File: src/rtl/segment_scan_decoder.sv
// Recovers four BCD digits, blank flags and a frame strobe from a muxed active-low 7-seg bus; SEG_BIN_OUT_EN adds binary mins/secs.
// Latency: 2 sync cycles + STABLE_CYC dwell cycles from a stable bus change to registered outputs.
// Backpressure: none; a passive monitor that samples every cycle.
module segment_scan_decoder #(
    parameter int unsigned STABLE_CYC = 4,
    parameter int unsigned CNT_W      = 8
) (
    input  logic        clk,
    input  logic        rst_n,
    input  logic [3:0]  anode,
    input  logic [6:0]  segment,
    input  logic        clr_err,
    output logic [15:0] digits,
    output logic [3:0]  digit_valid,
    output logic [3:0]  blank,
    output logic        frame_done,
    output logic        scan_err
`ifdef SEG_BIN_OUT_EN
    ,
    output logic [5:0]  mins,
    output logic [5:0]  secs,
    output logic        bin_valid
`endif
);

    localparam logic [CNT_W-1:0] CNT_MAX    = CNT_W'(STABLE_CYC);
    localparam logic [CNT_W-1:0] CNT_COMMIT = CNT_W'(STABLE_CYC - 2);

    logic [10:0]      sync1_q, sync1_d, sync2_q, sync2_d, prev_q, prev_d;
    logic [CNT_W-1:0] cnt_q, cnt_d;
    logic [15:0]      digits_q, digits_d;
    logic [3:0]       digit_valid_q, digit_valid_d;
    logic [3:0]       blank_q, blank_d;
    logic [3:0]       seen_q, seen_d;
    logic             frame_done_q, frame_done_d;
    logic             scan_err_q, scan_err_d;
    logic             commit, err_set;
    logic [3:0]       low, seen_mask;
    logic [4:0]       dec;

    // Returns {match, value} for the ten active-low numeral patterns.
    function automatic logic [4:0] seg_decode(input logic [6:0] s);
        case (s)
            7'h40:   seg_decode = {1'b1, 4'd0};
            7'h79:   seg_decode = {1'b1, 4'd1};
            7'h24:   seg_decode = {1'b1, 4'd2};
            7'h30:   seg_decode = {1'b1, 4'd3};
            7'h19:   seg_decode = {1'b1, 4'd4};
            7'h12:   seg_decode = {1'b1, 4'd5};
            7'h02:   seg_decode = {1'b1, 4'd6};
            7'h78:   seg_decode = {1'b1, 4'd7};
            7'h00:   seg_decode = {1'b1, 4'd8};
            7'h10:   seg_decode = {1'b1, 4'd9};
            default: seg_decode = 5'd0;
        endcase
    endfunction

`ifdef SEG_BIN_OUT_EN
    logic [5:0] mins_q, mins_d, secs_q, secs_d;
    logic       bin_valid_q, bin_valid_d, tens_bad;
`endif

    always_comb begin
        sync1_d       = {anode, segment};
        sync2_d       = sync1_q;
        prev_d        = sync2_q;
        cnt_d         = cnt_q;
        commit        = 1'b0;
        err_set       = 1'b0;
        digits_d      = digits_q;
        digit_valid_d = digit_valid_q;
        blank_d       = blank_q;
        seen_d        = seen_q;
        frame_done_d  = 1'b0;
        low           = ~sync2_q[10:7];
        seen_mask     = seen_q | low;
        dec           = seg_decode(sync2_q[6:0]);

        if (sync2_q != prev_q) begin
            cnt_d = '0;
        end else begin
            if (cnt_q != CNT_MAX)
                cnt_d = cnt_q + CNT_W'(1);
            commit = (cnt_q == CNT_COMMIT);
        end

        // Idle gaps (all anodes off) commit as a no-op.
        if (commit && low != 4'h0) begin
            if ((low & 4'(low - 4'd1)) != 4'h0) begin
                err_set = 1'b1;
            end else begin
                for (int i = 0; i < 4; i++) begin
                    if (low[i]) begin
                        if (dec[4]) begin
                            digits_d[4*i +: 4] = dec[3:0];
                            digit_valid_d[i]   = 1'b1;
                            blank_d[i]         = 1'b0;
                        end else if (sync2_q[6:0] == 7'h7F) begin
                            digit_valid_d[i] = 1'b0;
                            blank_d[i]       = 1'b1;
                        end else begin
                            err_set          = 1'b1;
                            digit_valid_d[i] = 1'b0;
                            blank_d[i]       = 1'b0;
                        end
                    end
                end
                if (seen_mask == 4'hF) begin
                    frame_done_d = 1'b1;
                    seen_d       = 4'h0;
                end else begin
                    seen_d = seen_mask;
                end
            end
        end

`ifdef SEG_BIN_OUT_EN
        mins_d      = mins_q;
        secs_d      = secs_q;
        bin_valid_d = bin_valid_q;
        tens_bad    = (digits_q[7:4] > 4'd5) || (digits_q[15:12] > 4'd5);
        if (frame_done_q) begin
            if (tens_bad)
                err_set = 1'b1;
            if ((&digit_valid_q) && !tens_bad) begin
                secs_d      = 6'(digits_q[7:4]) * 6'd10 + 6'(digits_q[3:0]);
                mins_d      = 6'(digits_q[15:12]) * 6'd10 + 6'(digits_q[11:8]);
                bin_valid_d = 1'b1;
            end else begin
                bin_valid_d = 1'b0;
            end
        end
`endif

        // A new error in the same cycle as clr_err keeps the flag set.
        scan_err_d = (scan_err_q & ~clr_err) | err_set;
    end

    always_ff @(posedge clk or negedge rst_n) begin
        if (!rst_n) begin
            sync1_q       <= '1;
            sync2_q       <= '1;
            prev_q        <= '1;
            cnt_q         <= '0;
            digits_q      <= '0;
            digit_valid_q <= '0;
            blank_q       <= '0;
            seen_q        <= '0;
            frame_done_q  <= 1'b0;
            scan_err_q    <= 1'b0;
`ifdef SEG_BIN_OUT_EN
            mins_q        <= '0;
            secs_q        <= '0;
            bin_valid_q   <= 1'b0;
`endif
        end else begin
            sync1_q       <= sync1_d;
            sync2_q       <= sync2_d;
            prev_q        <= prev_d;
            cnt_q         <= cnt_d;
            digits_q      <= digits_d;
            digit_valid_q <= digit_valid_d;
            blank_q       <= blank_d;
            seen_q        <= seen_d;
            frame_done_q  <= frame_done_d;
            scan_err_q    <= scan_err_d;
`ifdef SEG_BIN_OUT_EN
            mins_q        <= mins_d;
            secs_q        <= secs_d;
            bin_valid_q   <= bin_valid_d;
`endif
        end
    end

    assign digits      = digits_q;
    assign digit_valid = digit_valid_q;
    assign blank       = blank_q;
    assign frame_done  = frame_done_q;
    assign scan_err    = scan_err_q;
`ifdef SEG_BIN_OUT_EN
    assign mins        = mins_q;
    assign secs        = secs_q;
    assign bin_valid   = bin_valid_q;
`endif

endmodule

File: config.mk
export PLATFORM = ihp-sg13g2
export DESIGN_NAME = segment_scan_decoder
export DESIGN_NICKNAME = d
export VERILOG_FILES = /design/src/rtl/segment_scan_decoder.sv
export SDC_FILE = /design/constraint.sdc
export NUM_CORES = 1
export LEC_CHECK = 0
export BUFFER_PORTS_ARGS = -buffer_cell sg13g2_buf_2
export CORE_UTILIZATION = 56
export CTS_CLUSTER_DIAMETER = 200
export DETAILED_ROUTE_END_ITERATION = 8
export GPL_ROUTABILITY_DRIVEN = 0
export PLACE_DENSITY = 0.89
export SLEW_MARGIN = 10
export SYNTH_ARGS = -nofsm -noshare
export SYNTH_HDL_FRONTEND = slang
export SYNTH_SLANG_ARGS = --single-unit
File: constraint.sdc
create_clock -name clk -period 1.8 [get_ports clk]
set_clock_uncertainty 0.2 [all_clocks]
set_input_delay 0.18 -clock clk [delete_from_list [all_inputs] [get_ports clk]]
set_output_delay 0.18 -clock clk [all_outputs]
set_load 0.02 [all_outputs]
# --- Word level (Yosys, flattened, before mapping) ---
# Index checks and enable logic that the tools add are counted.
totals:
  in_bits: 14
  output_inout_bits: 26
  reg_bits: 71
  elab_cells: 81
op_classes:
  n_mux: 25
  eq_ne: 14
  n_bitwise: 7
  n_reduce_logical: 14
  add_sub_neg: 2
ops:
  columns: ["cell", "count"]
  rows:
  - ["5-bit one-hot mux with 10 select lines", 1]
  - ["7-bit == test (second input constant)", 4]
  - ["7-bit by 5-bit == test with 1-bit output (second input constant)", 3]
  - ["1-bit two-way mux", 21]
  - ["8-bit two-way mux", 2]
  - ["4-bit AND reduction", 4]
  - ["7-bit by 6-bit == test with 1-bit output (second input constant)", 2]
  - ["3-bit AND reduction", 4]
  - ["11-bit inequality test", 1]
  - ["8-bit by 1-bit adder with 8-bit output (second input constant)", 1]
  - ["8-bit by 2-bit == test with 1-bit output (second input constant)", 1]
  - ["8-bit by 3-bit inequality test with 1-bit output (second input constant)", 1]
  - ["4-bit nonzero test", 2]
  - ["7-bit by 2-bit == test with 1-bit output (second input constant)", 1]
  - ["7-bit logical NOT", 1]
  - ["4-bit bitwise AND", 1]
  - ["4-bit == test (second input constant)", 1]
  - ["4-bit two-way mux", 1]
  - ["4-bit inverter", 1]
  - ["4-bit bitwise OR", 1]
  - ["4-bit by 1-bit subtractor with 4-bit output (second input constant)", 1]
  - ["1-bit inverter", 2]
  - ["2-bit AND reduction", 1]
  - ["2-bit nonzero test", 1]
  - ["3 further kinds", 3]

# --- Depth between registers and ports, before layout ---
# Gate-level depths: netlist of the first run.
logic_depth:
  depth_word: 16
  depth_mapped: 8

# --- Worst setup path after synthesis of the first run ---
# No wires, ideal clock.
synth_path:
  kind: "register to register"
  from: "register cnt_q[4]"
  to: "register digits_q[2] (netlist: digits[2])"
  path_slack_ns: 0.183
  path_stages_with_launch: 7
  arrival_time_ns: 1.295
  path_cell_list: "dfrbpq_1 -> nor4_2 -> nand4_1 -> nor4_2 -> nand3_1 -> nor2b_2 -> mux2_1"
synth_via:
  elab_chain_cells: 4
synth_rtl:
  columns: ["element", "line", "text"]
  rows:
  - ["start: declaration", "30", "logic [CNT_W-1:0] cnt_q, cnt_d;"]
  - ["start signal: assignment", "160", "cnt_q <= cnt_d;"]
  - ["8-bit by 2-bit == test with 1-bit output", "84", "commit = (cnt_q == CNT_COMMIT);"]
  - ["1-bit two-way mux", "79", "if (sync2_q != prev_q) begin"]
  - ["1-bit logical AND", "88", "if (commit && low != 4'h0) begin"]
  - ["4-bit AND reduction (no source line)", null, null]
  - ["end signal: assignment", "161", "digits_q <= digits_d;"]
  - ["end: declaration", "31", "logic [15:0] digits_q, digits_d;"]
# No other way between the ends.
# A chain may end at the register's enable or synchronous reset.

# --- Worst setup path in the final report of the first run ---
layout_path:
  from: "register sync2_q[9] (netlist: prev_d[9])"
  to: "register digits_q[5] (netlist: digits[5])"
layout_via:
  elab_chain_cells: 6
  word_cells_on_any_way: 10
  classes_between: "add/sub: 1; eq/ne: 1; mux: 1; bitwise: 3; reduce/logical: 4"
layout_rtl:
  columns: ["element", "line", "text"]
  rows:
  - ["start: declaration", "29", "logic [10:0] sync1_q, sync1_d, sync2_q, sync2_d, prev_q, prev_d;"]
  - ["start signal: assignment", "158", "sync2_q <= sync2_d;"]
  - ["4-bit inverter", "75", "low = ~sync2_q[10:7];"]
  - ["4-bit by 1-bit subtractor with 4-bit output", "89", "if ((low & 4'(low - 4'd1)) != 4'h0) begin"]
  - ["4-bit bitwise AND", "89", null]
  - ["4-bit nonzero test", "89", null]
  - ["1-bit inverter (no source line)", null, null]
  - ["4-bit AND reduction (no source line) (*)", null, null]
# Every way passes the cells marked *; elsewhere a longest branch is shown, timed or not.

==> results.tsv, run 1 <==
stage	metric	value	unit
run_status	status	complete, but fails checks	
run_status	violations	hold timing, fanout limit	
global_route	grt_pass1_wl	12300	um
route	drt-pass1-iter-count	4	
worst_setup_path	rrSetupSlack	100	ps
route	viasPerCell	5.72	
synth	synthTopCellsByCount	dfrbpq_1, inv_1, mux2_1, xnor2_1, nor2_1	
place	port_buffers	39	
power_and_ir_drop	power.density	525	nW/um^2
synth	synthesis.nets	233	
worst_setup_path	r2r_end	digits[5]$_DFFE_PN0P_	
layout	post_route_cells_drive_above_1_share	19.6	%
power_and_ir_drop	power_leakage	0.193	uW
synth	ys_dominant_reg_cell	dfrbpq_1	
hold_path	whs_endpoint	prev_d[3]$_DFF_PN1_	
clock_network	htree_levels	4	
route	routed_wl	7740	um
synth	synth_most_common_cell	dfrbpq_1	
layout	nets	334	
sta	worstMarginPinSlew	228	ps
sta	max_freq	587	MHz
floorplanning	core	8620	um^2
synth	synth_top_area_share	68.4	%
hold_path	hold_path.class	reg2reg	
clock_network	clk_latency	330	ps
worst_setup_path	startpoint_type	flop	
floorplanning	start_util	59.0	%
floorplanning	die_w	130	um
floorplanning	die_h	130	um
global_route	grtUsageTotal	6.60	%
worst_setup_path	crit_required	1800	ps
layout	finalNonFillerCells	327	
global_route	overflow	0	
synth	ys_types	29	
sta	setup-tns-final	0	ps
route	vias	1870	
worst_setup_path	path_buf_inv	1	
synth	yosys.area.top_type	dfrbpq_1	
clock_network	tritoncts	done	
synth	yosysSeqAreaShare	68.4	%
layout	synthToLayoutAreaGrowth	25.4	%
worst_setup_path	path_delay_family	simple AND/OR/NAND/NOR gates	
worst_setup_path	critical_path.max_stage_delay	250	ps
sta	finalHoldViolations	2	
clock_network	cts_buffers	17	
clock_network	clk_pin_slew	30	ps
worst_setup_path	worstSetupEndpointType	flop	
worst_setup_path	crit_slowest_cell	dfrbpq_1	
sta	drv_fanout	1	
clock_network	cts_max_path_buffers	2	
sta	min_period	1700	ps
global_route	grt_pass1_vias	1908	
worst_setup_path	reg2reg_from	prev_d[9]$_DFF_PN1_	
route	drc	0	
power_and_ir_drop	irDropWorstVdd	4540	uV
synth	syn-cell-area	5090	um^2
floorplanning	tap_cells	0	
sta	worst_hold_slack	-2.54	ps
worst_setup_path	cp.arrival	1710	ps
clock_network	cts.sinks	71	
worst_setup_path	critPathMaxFanout	7	
synth	synth.area.top_cells	dfrbpq_1, mux2_1, xnor2_1	
place	dp_cells	279	
synth	yosysWarnings	1	
worst_setup_path	crit_top_cell	o21ai_1	
layout	num_antenna_cells	0	
synth	syn_inst	219	
worst_setup_path	path_cells	xnor2_1 -> nand4_1 -> nor4_2 -> nand3_1 -> buf_1 -> o21ai_1 -> o21ai_1	
sta	slew_violations	0	
route	drt-metal2-wl	4460	um
global_route	grt_start_max_net_pins	17	
worst_setup_path	critical_path_class	reg2reg	
synth	ys_seq_elements	71	
floorplanning	rows	24	
floorplanning	io_pins	40	
route	wl_metal4	192	um
synth	synth_area_per_cell	23.2	um^2
place	dp_hpwl	5620	um
global_route	antenna_found_initial	0	
sta	rsz0062_at_grt	no	
sta	finalSetupViolCount	0	
clock_network	cts_root_buffer	buf_4	
sta	finalCritPeriodShare	94.7	%
floorplanning	dieArea	17000	um^2
worst_setup_path	startpoint	prev_d[9]$_DFF_PN1_	
hold_path	hold_start	sync1_q[3]$_DFF_PN1_	
sta	slew-limit-headroom	90.9	%
route	antenna_left	0	
hold_path	hold_path_depth	0	
worst_setup_path	worst-r2r-cell-count	7	
route	wl_metal3	3090	um
flow_run	cap_violations	0	
route	drt-initial-drc-count	64	
route	wl_per_cell	23.7	um
==> where the power goes <==
group          switching [uW]  total [uW]  internal (uW)
Sequential               16.5        2160           2140
Combinational            49.3         105           55.6
Clock                     403        1090            683
Total                     468        3350           2880
==> how the worst max path moves through the flow <==
stage / slack, ps / cells after the start / endpoint
final: 100 / 7 / digits[5]$_DFFE_PN0P_
after global routing: 20 / 7 / digits[5]$_DFFE_PN0P_
after CTS: 120 / 7 / digits[5]$_DFFE_PN0P_
after detailed placement: 140 / 7 / digits[5]$_DFFE_PN0P_
after global placement: 160 / 7 / digits[5]$_DFFE_PN0P_
after floorplan: 180 / 6 / digits[2]$_DFFE_PN0P_
==> registers in the layout, indices dropped and copies added, names as in the netlist, 4 cells and up <==
name         cells
digits          16
prev_d          11
prev_q          11
sync1_q         11
cnt_q            8
blank            4
digit_valid      4
seen_q           4
==> cell usage in the layout (no fill, tap or decap), drive strengths merged <==
| master | n |
|---|---|
| nand2b | 3 |
| and3 | 1 |
| a21oi | 5 |
| mux2 | 17 |
| a221oi | 2 |
| nor2b | 5 |
| and2 | 3 |
| or2 | 4 |
| a21o | 5 |
| nor3 | 5 |
| and4 | 2 |
| nand3 | 10 |
| nor2 | 14 |
| o21ai | 12 |
| or4 | 2 |
| or3 | 1 |
| dlygate4sd3 | 21 |
| inv | 28 |
| nand2 | 9 |
| xor2 | 4 |
| buf | 80 |
| a22oi | 1 |
| nor4 | 2 |
| xnor2 | 15 |
| nand4 | 5 |
| dfrbpq | 71 |
==> logic make-up (layout without fill, tap and decap cells) <==
| kind of cell | after synthesis | in the layout | synth area share [%] |
|---|---|---|---|
| XOR/XNOR | 19 | 19 | 5.42 |
| multiplexers | 17 | 17 | 6.13 |
| flip-flops | 71 | 71 | 68.4 |
| AND/OR/NAND/NOR | 66 | 66 | 12.6 |
| buffers and inverters | 21 | 129 | 2.46 |
| AO/OA/AOI/OAI | 25 | 25 | 5.06 |
==> cell type report <==
class	count	area [um^2]
inverters	19	103
fillers	343	2240
clock inverters	9	49.0
repair buffers	84	871
flip-flops and latches	71	3480
multi-input cells	127	1480
clock buffers	17	392
==> stage by stage <==
stage / utilization (%) / power, uW / hold slack [ps] / area (um^2) / setup slack [ps]
after floorplan: - / 2210 / -16.4 / 5090 / 183
after global placement: 64.8 / 2250 / -16.1 / 5590 / 160
after detailed placement: 64.8 / 2260 / -15.5 / 5590 / 135
after CTS: 73.7 / 3370 / 0.143 / 6350 / 124
after global routing: 74.0 / 3450 / 5.09 / 6380 / 16.2
final: 74.0 / 3350 / -2.54 / 6380 / 96.2
==> per-layer routing <==
metal   global-route usage (%)  vias up  share of wire [%]
Metal1                       -     1017                  -
Metal2                    18.1      810                 58
Metal3                    9.45       43                 40
Metal4                       0        0                2.5
Metal5                       0        -                  0
==> timing repair <==
item / 4_1_cts / 5_1_grt
hold endpoints to repair: 22 / 1
hold buffers: 20 / 1
setup buffers: 0 / 1
endpoints found under the setup margin: 0 / 8
resized for setup: 0 / 0
Note: power is estimated with default switching activity, not from simulation.
==> run 2: changes to the inputs <==
--- a/config.mk
+++ b/config.mk
@@ -10,7 +10,7 @@
 export CTS_CLUSTER_DIAMETER = 200
 export DETAILED_ROUTE_END_ITERATION = 8
 export GPL_ROUTABILITY_DRIVEN = 0
-export PLACE_DENSITY = 0.89
+export PLACE_DENSITY = 0.93
 export SLEW_MARGIN = 10
 export SYNTH_ARGS = -nofsm -noshare
 export SYNTH_HDL_FRONTEND = slang
==> constraint.sdc (replaced) <==
create_clock -name clk -period 1.9 [get_ports clk]
set_clock_uncertainty 0.2 [all_clocks]
set_input_delay 0.19 -clock clk [delete_from_list [all_inputs] [get_ports clk]]
set_output_delay 0.19 -clock clk [all_outputs]
set_load 0.02 [all_outputs]
==> run 2 against run 1 <==
Highest routed layer unchanged. Critical endpoint is now digits[14]$_DFFE_PN0P_. Sequential cell count unchanged. Fmax is 1.3% higher. The flow finishes with violations (fanout limit). Sequential share of layout area is 0.17 points higher. Clock power decreased by 5%. First-iteration DRC count grew 110%.
==> results.tsv, run 2 (synthesized netlist as in run 1, its figures left out) <==
stage	metric	value	unit
floorplanning	rows	24	
worst_setup_path	reg2reg_from	cnt_q[4]$_DFFE_PN0P_	
floorplanning	io_pins	40	
worst_setup_path	crit_required	1910	ps
layout	final_cell_area	6360	um^2
sta	rsz0062_at_grt	no	
global_route	grt_start_max_net_pins	17	
clock_network	cts_root_buffer	buf_4	
sta	fin_ws	218	ps
hold_path	hold_path.class	reg2reg	
global_route	overflow	0	
sta	slew_violations	0	
route	drt-pass1-iter-count	4	
layout	largest_reg_flops	16	
worst_setup_path	r2r_end	digits[14]$_DFFE_PN0P_	
layout	synthToLayoutAreaGrowth	25.0	%
layout	nets	330	
route	drc	0	
clock_network	clk_latency	330	ps
run_status	status	complete, but fails checks	
clock_network	htree_levels	4	
global_route	grt_pass1_vias	1939	
place	dp_hpwl	5650	um
sta	worst_hold_slack	2.08	ps
sta	finalHoldViolations	0	
clock_network	postCtsSetupBuffers	0	
hold_path	whs_endpoint	prev_d[3]$_DFF_PN1_	
worst_setup_path	rrSetupSlack	220	ps
sta	drv_fanout	1	
power_and_ir_drop	irDropWorstVdd	2520	uV
place	port_buffers	39	
sta	setup-tns-final	0	ps
place	dpl_worst_slack	232	ps
route	antenna_left	0	
worst_setup_path	startpoint_type	flop	
floorplanning	tap_cells	0	
route	wl_metal3	3130	um
route	wl_metal4	89	um
flow_run	cap_violations	0	
worst_setup_path	cp.arrival	1690	ps
sta	max_freq	594	MHz
worst_setup_path	worstSetupEndpointType	flop	
route	drt-metal2-wl	4530	um
clock_network	cts.sinks	71	
worst_setup_path	critPathMaxFanout	5	
power_and_ir_drop	power.density	501	nW/um^2
layout	final_cell_mix	dfrbpq_1, buf_2, inv_1	
worst_setup_path	critical_path_class	reg2reg	
floorplanning	die_w	130	um
layout	num_antenna_cells	0	
floorplanning	die_h	130	um
power_and_ir_drop	power_leakage	0.190	uW
hold_path	hold_start	sync1_q[3]$_DFF_PN1_	
clock_network	clk_pin_slew	30	ps
sta	finalCritPeriodShare	88.5	%
global_route	grt_pass1_wl	12400	um
route	viasPerCell	5.63	
sta	slew-limit-headroom	90.2	%
layout	final_common_cell	dfrbpq_1	
route	vias	1819	
floorplanning	dieArea	17000	um^2
layout	post_route_cells_drive_above_1_share	19.8	%
run_status	violations	fanout limit	
clock_network	cts_buffers	17	
route	wl_per_cell	24.0	um
sta	min_period	1680	ps
route	routed_wl	7750	um
layout	n_fill_cell	361	
route	drt-initial-drc-count	132	
global_route	grtUsageTotal	6.68	%
clock_network	cts_max_path_buffers	2	
sta	finalSetupViolCount	0	
place	place_area	5560	um^2
sta	worstMarginPinSlew	245	ps
floorplanning	core	8620	um^2
global_route	antenna_found_initial	0	
hold_path	hold_path_depth	0	
clock_network	tritoncts	done	
worst_setup_path	worst-r2r-cell-count	6	
floorplanning	start_util	59.0	%
==> run 2: report_power, final <==
group	internal (uW)	switching, uW	total (uW)
logic	52.5	43.1	95.6
clock network	648	396	1040
registers	2030	18.1	2050
total	2730	457	3190
==> run 2: layout make-up <==
type | instances | area (um^2) | area share [%]
multi-input combinational | 127 | 1480 | 23.3
timing repair buffer | 80 | 851 | 13.4
sequential | 71 | 3480 | 54.7
inverter | 19 | 103 | 1.63
clock buffer | 17 | 392 | 6.16
clock inverter | 9 | 49.0 | 0.771
==> run 2: how the worst max path moves through the flow <==
stage	from	end	cells after the start
finish	cnt_q[4]$_DFFE_PN0P_	digits[14]$_DFFE_PN0P_	6
global route	cnt_q[4]$_DFFE_PN0P_	digits[3]$_DFFE_PN0P_	6
CTS	cnt_q[4]$_DFFE_PN0P_	digits[14]$_DFFE_PN0P_	6
detailed placement	cnt_q[4]$_DFFE_PN0P_	digits[14]$_DFFE_PN0P_	6
global placement	cnt_q[4]$_DFFE_PN0P_	digits[6]$_DFFE_PN0P_	6
floorplan	cnt_q[4]$_DFFE_PN0P_	digits[2]$_DFFE_PN0P_	6
==> run 2: per-stage QoR <==
| step | instances | total power [uW] | utilization, % |
|---|---|---|---|
| after global placement | 275 | 2130 | 64.5 |
| after global routing | 323 | 3280 | 73.7 |
| final | 323 | 3190 | 73.7 |
| after CTS | 323 | 3200 | 73.7 |
| after floorplan | 219 | 2090 | - |
| after detailed placement | 275 | 2140 | 64.5 |
==> run 2: worst max-delay path, stage by stage, from the launching register on <==
cell	delay [ps]
dfrbpq_1	220
nor4_2	180
nand4_1	230
nor4_2	240
nand3_1	140
nand2b_2	170
mux2_1	170
==> run 2: per-layer routing <==
layer | global-route usage (%) | part of all wire [%]
Metal2 | 18.7 | 58
Metal3 | 9.25 | 40
Metal5 | 0 | 0
Metal4 | 0 | 1.1
==> run 2: timing repair <==
action	4_1_cts	5_1_grt
resized for setup	0	0
endpoints found under the hold margin	25	0
hold buffers	22	0
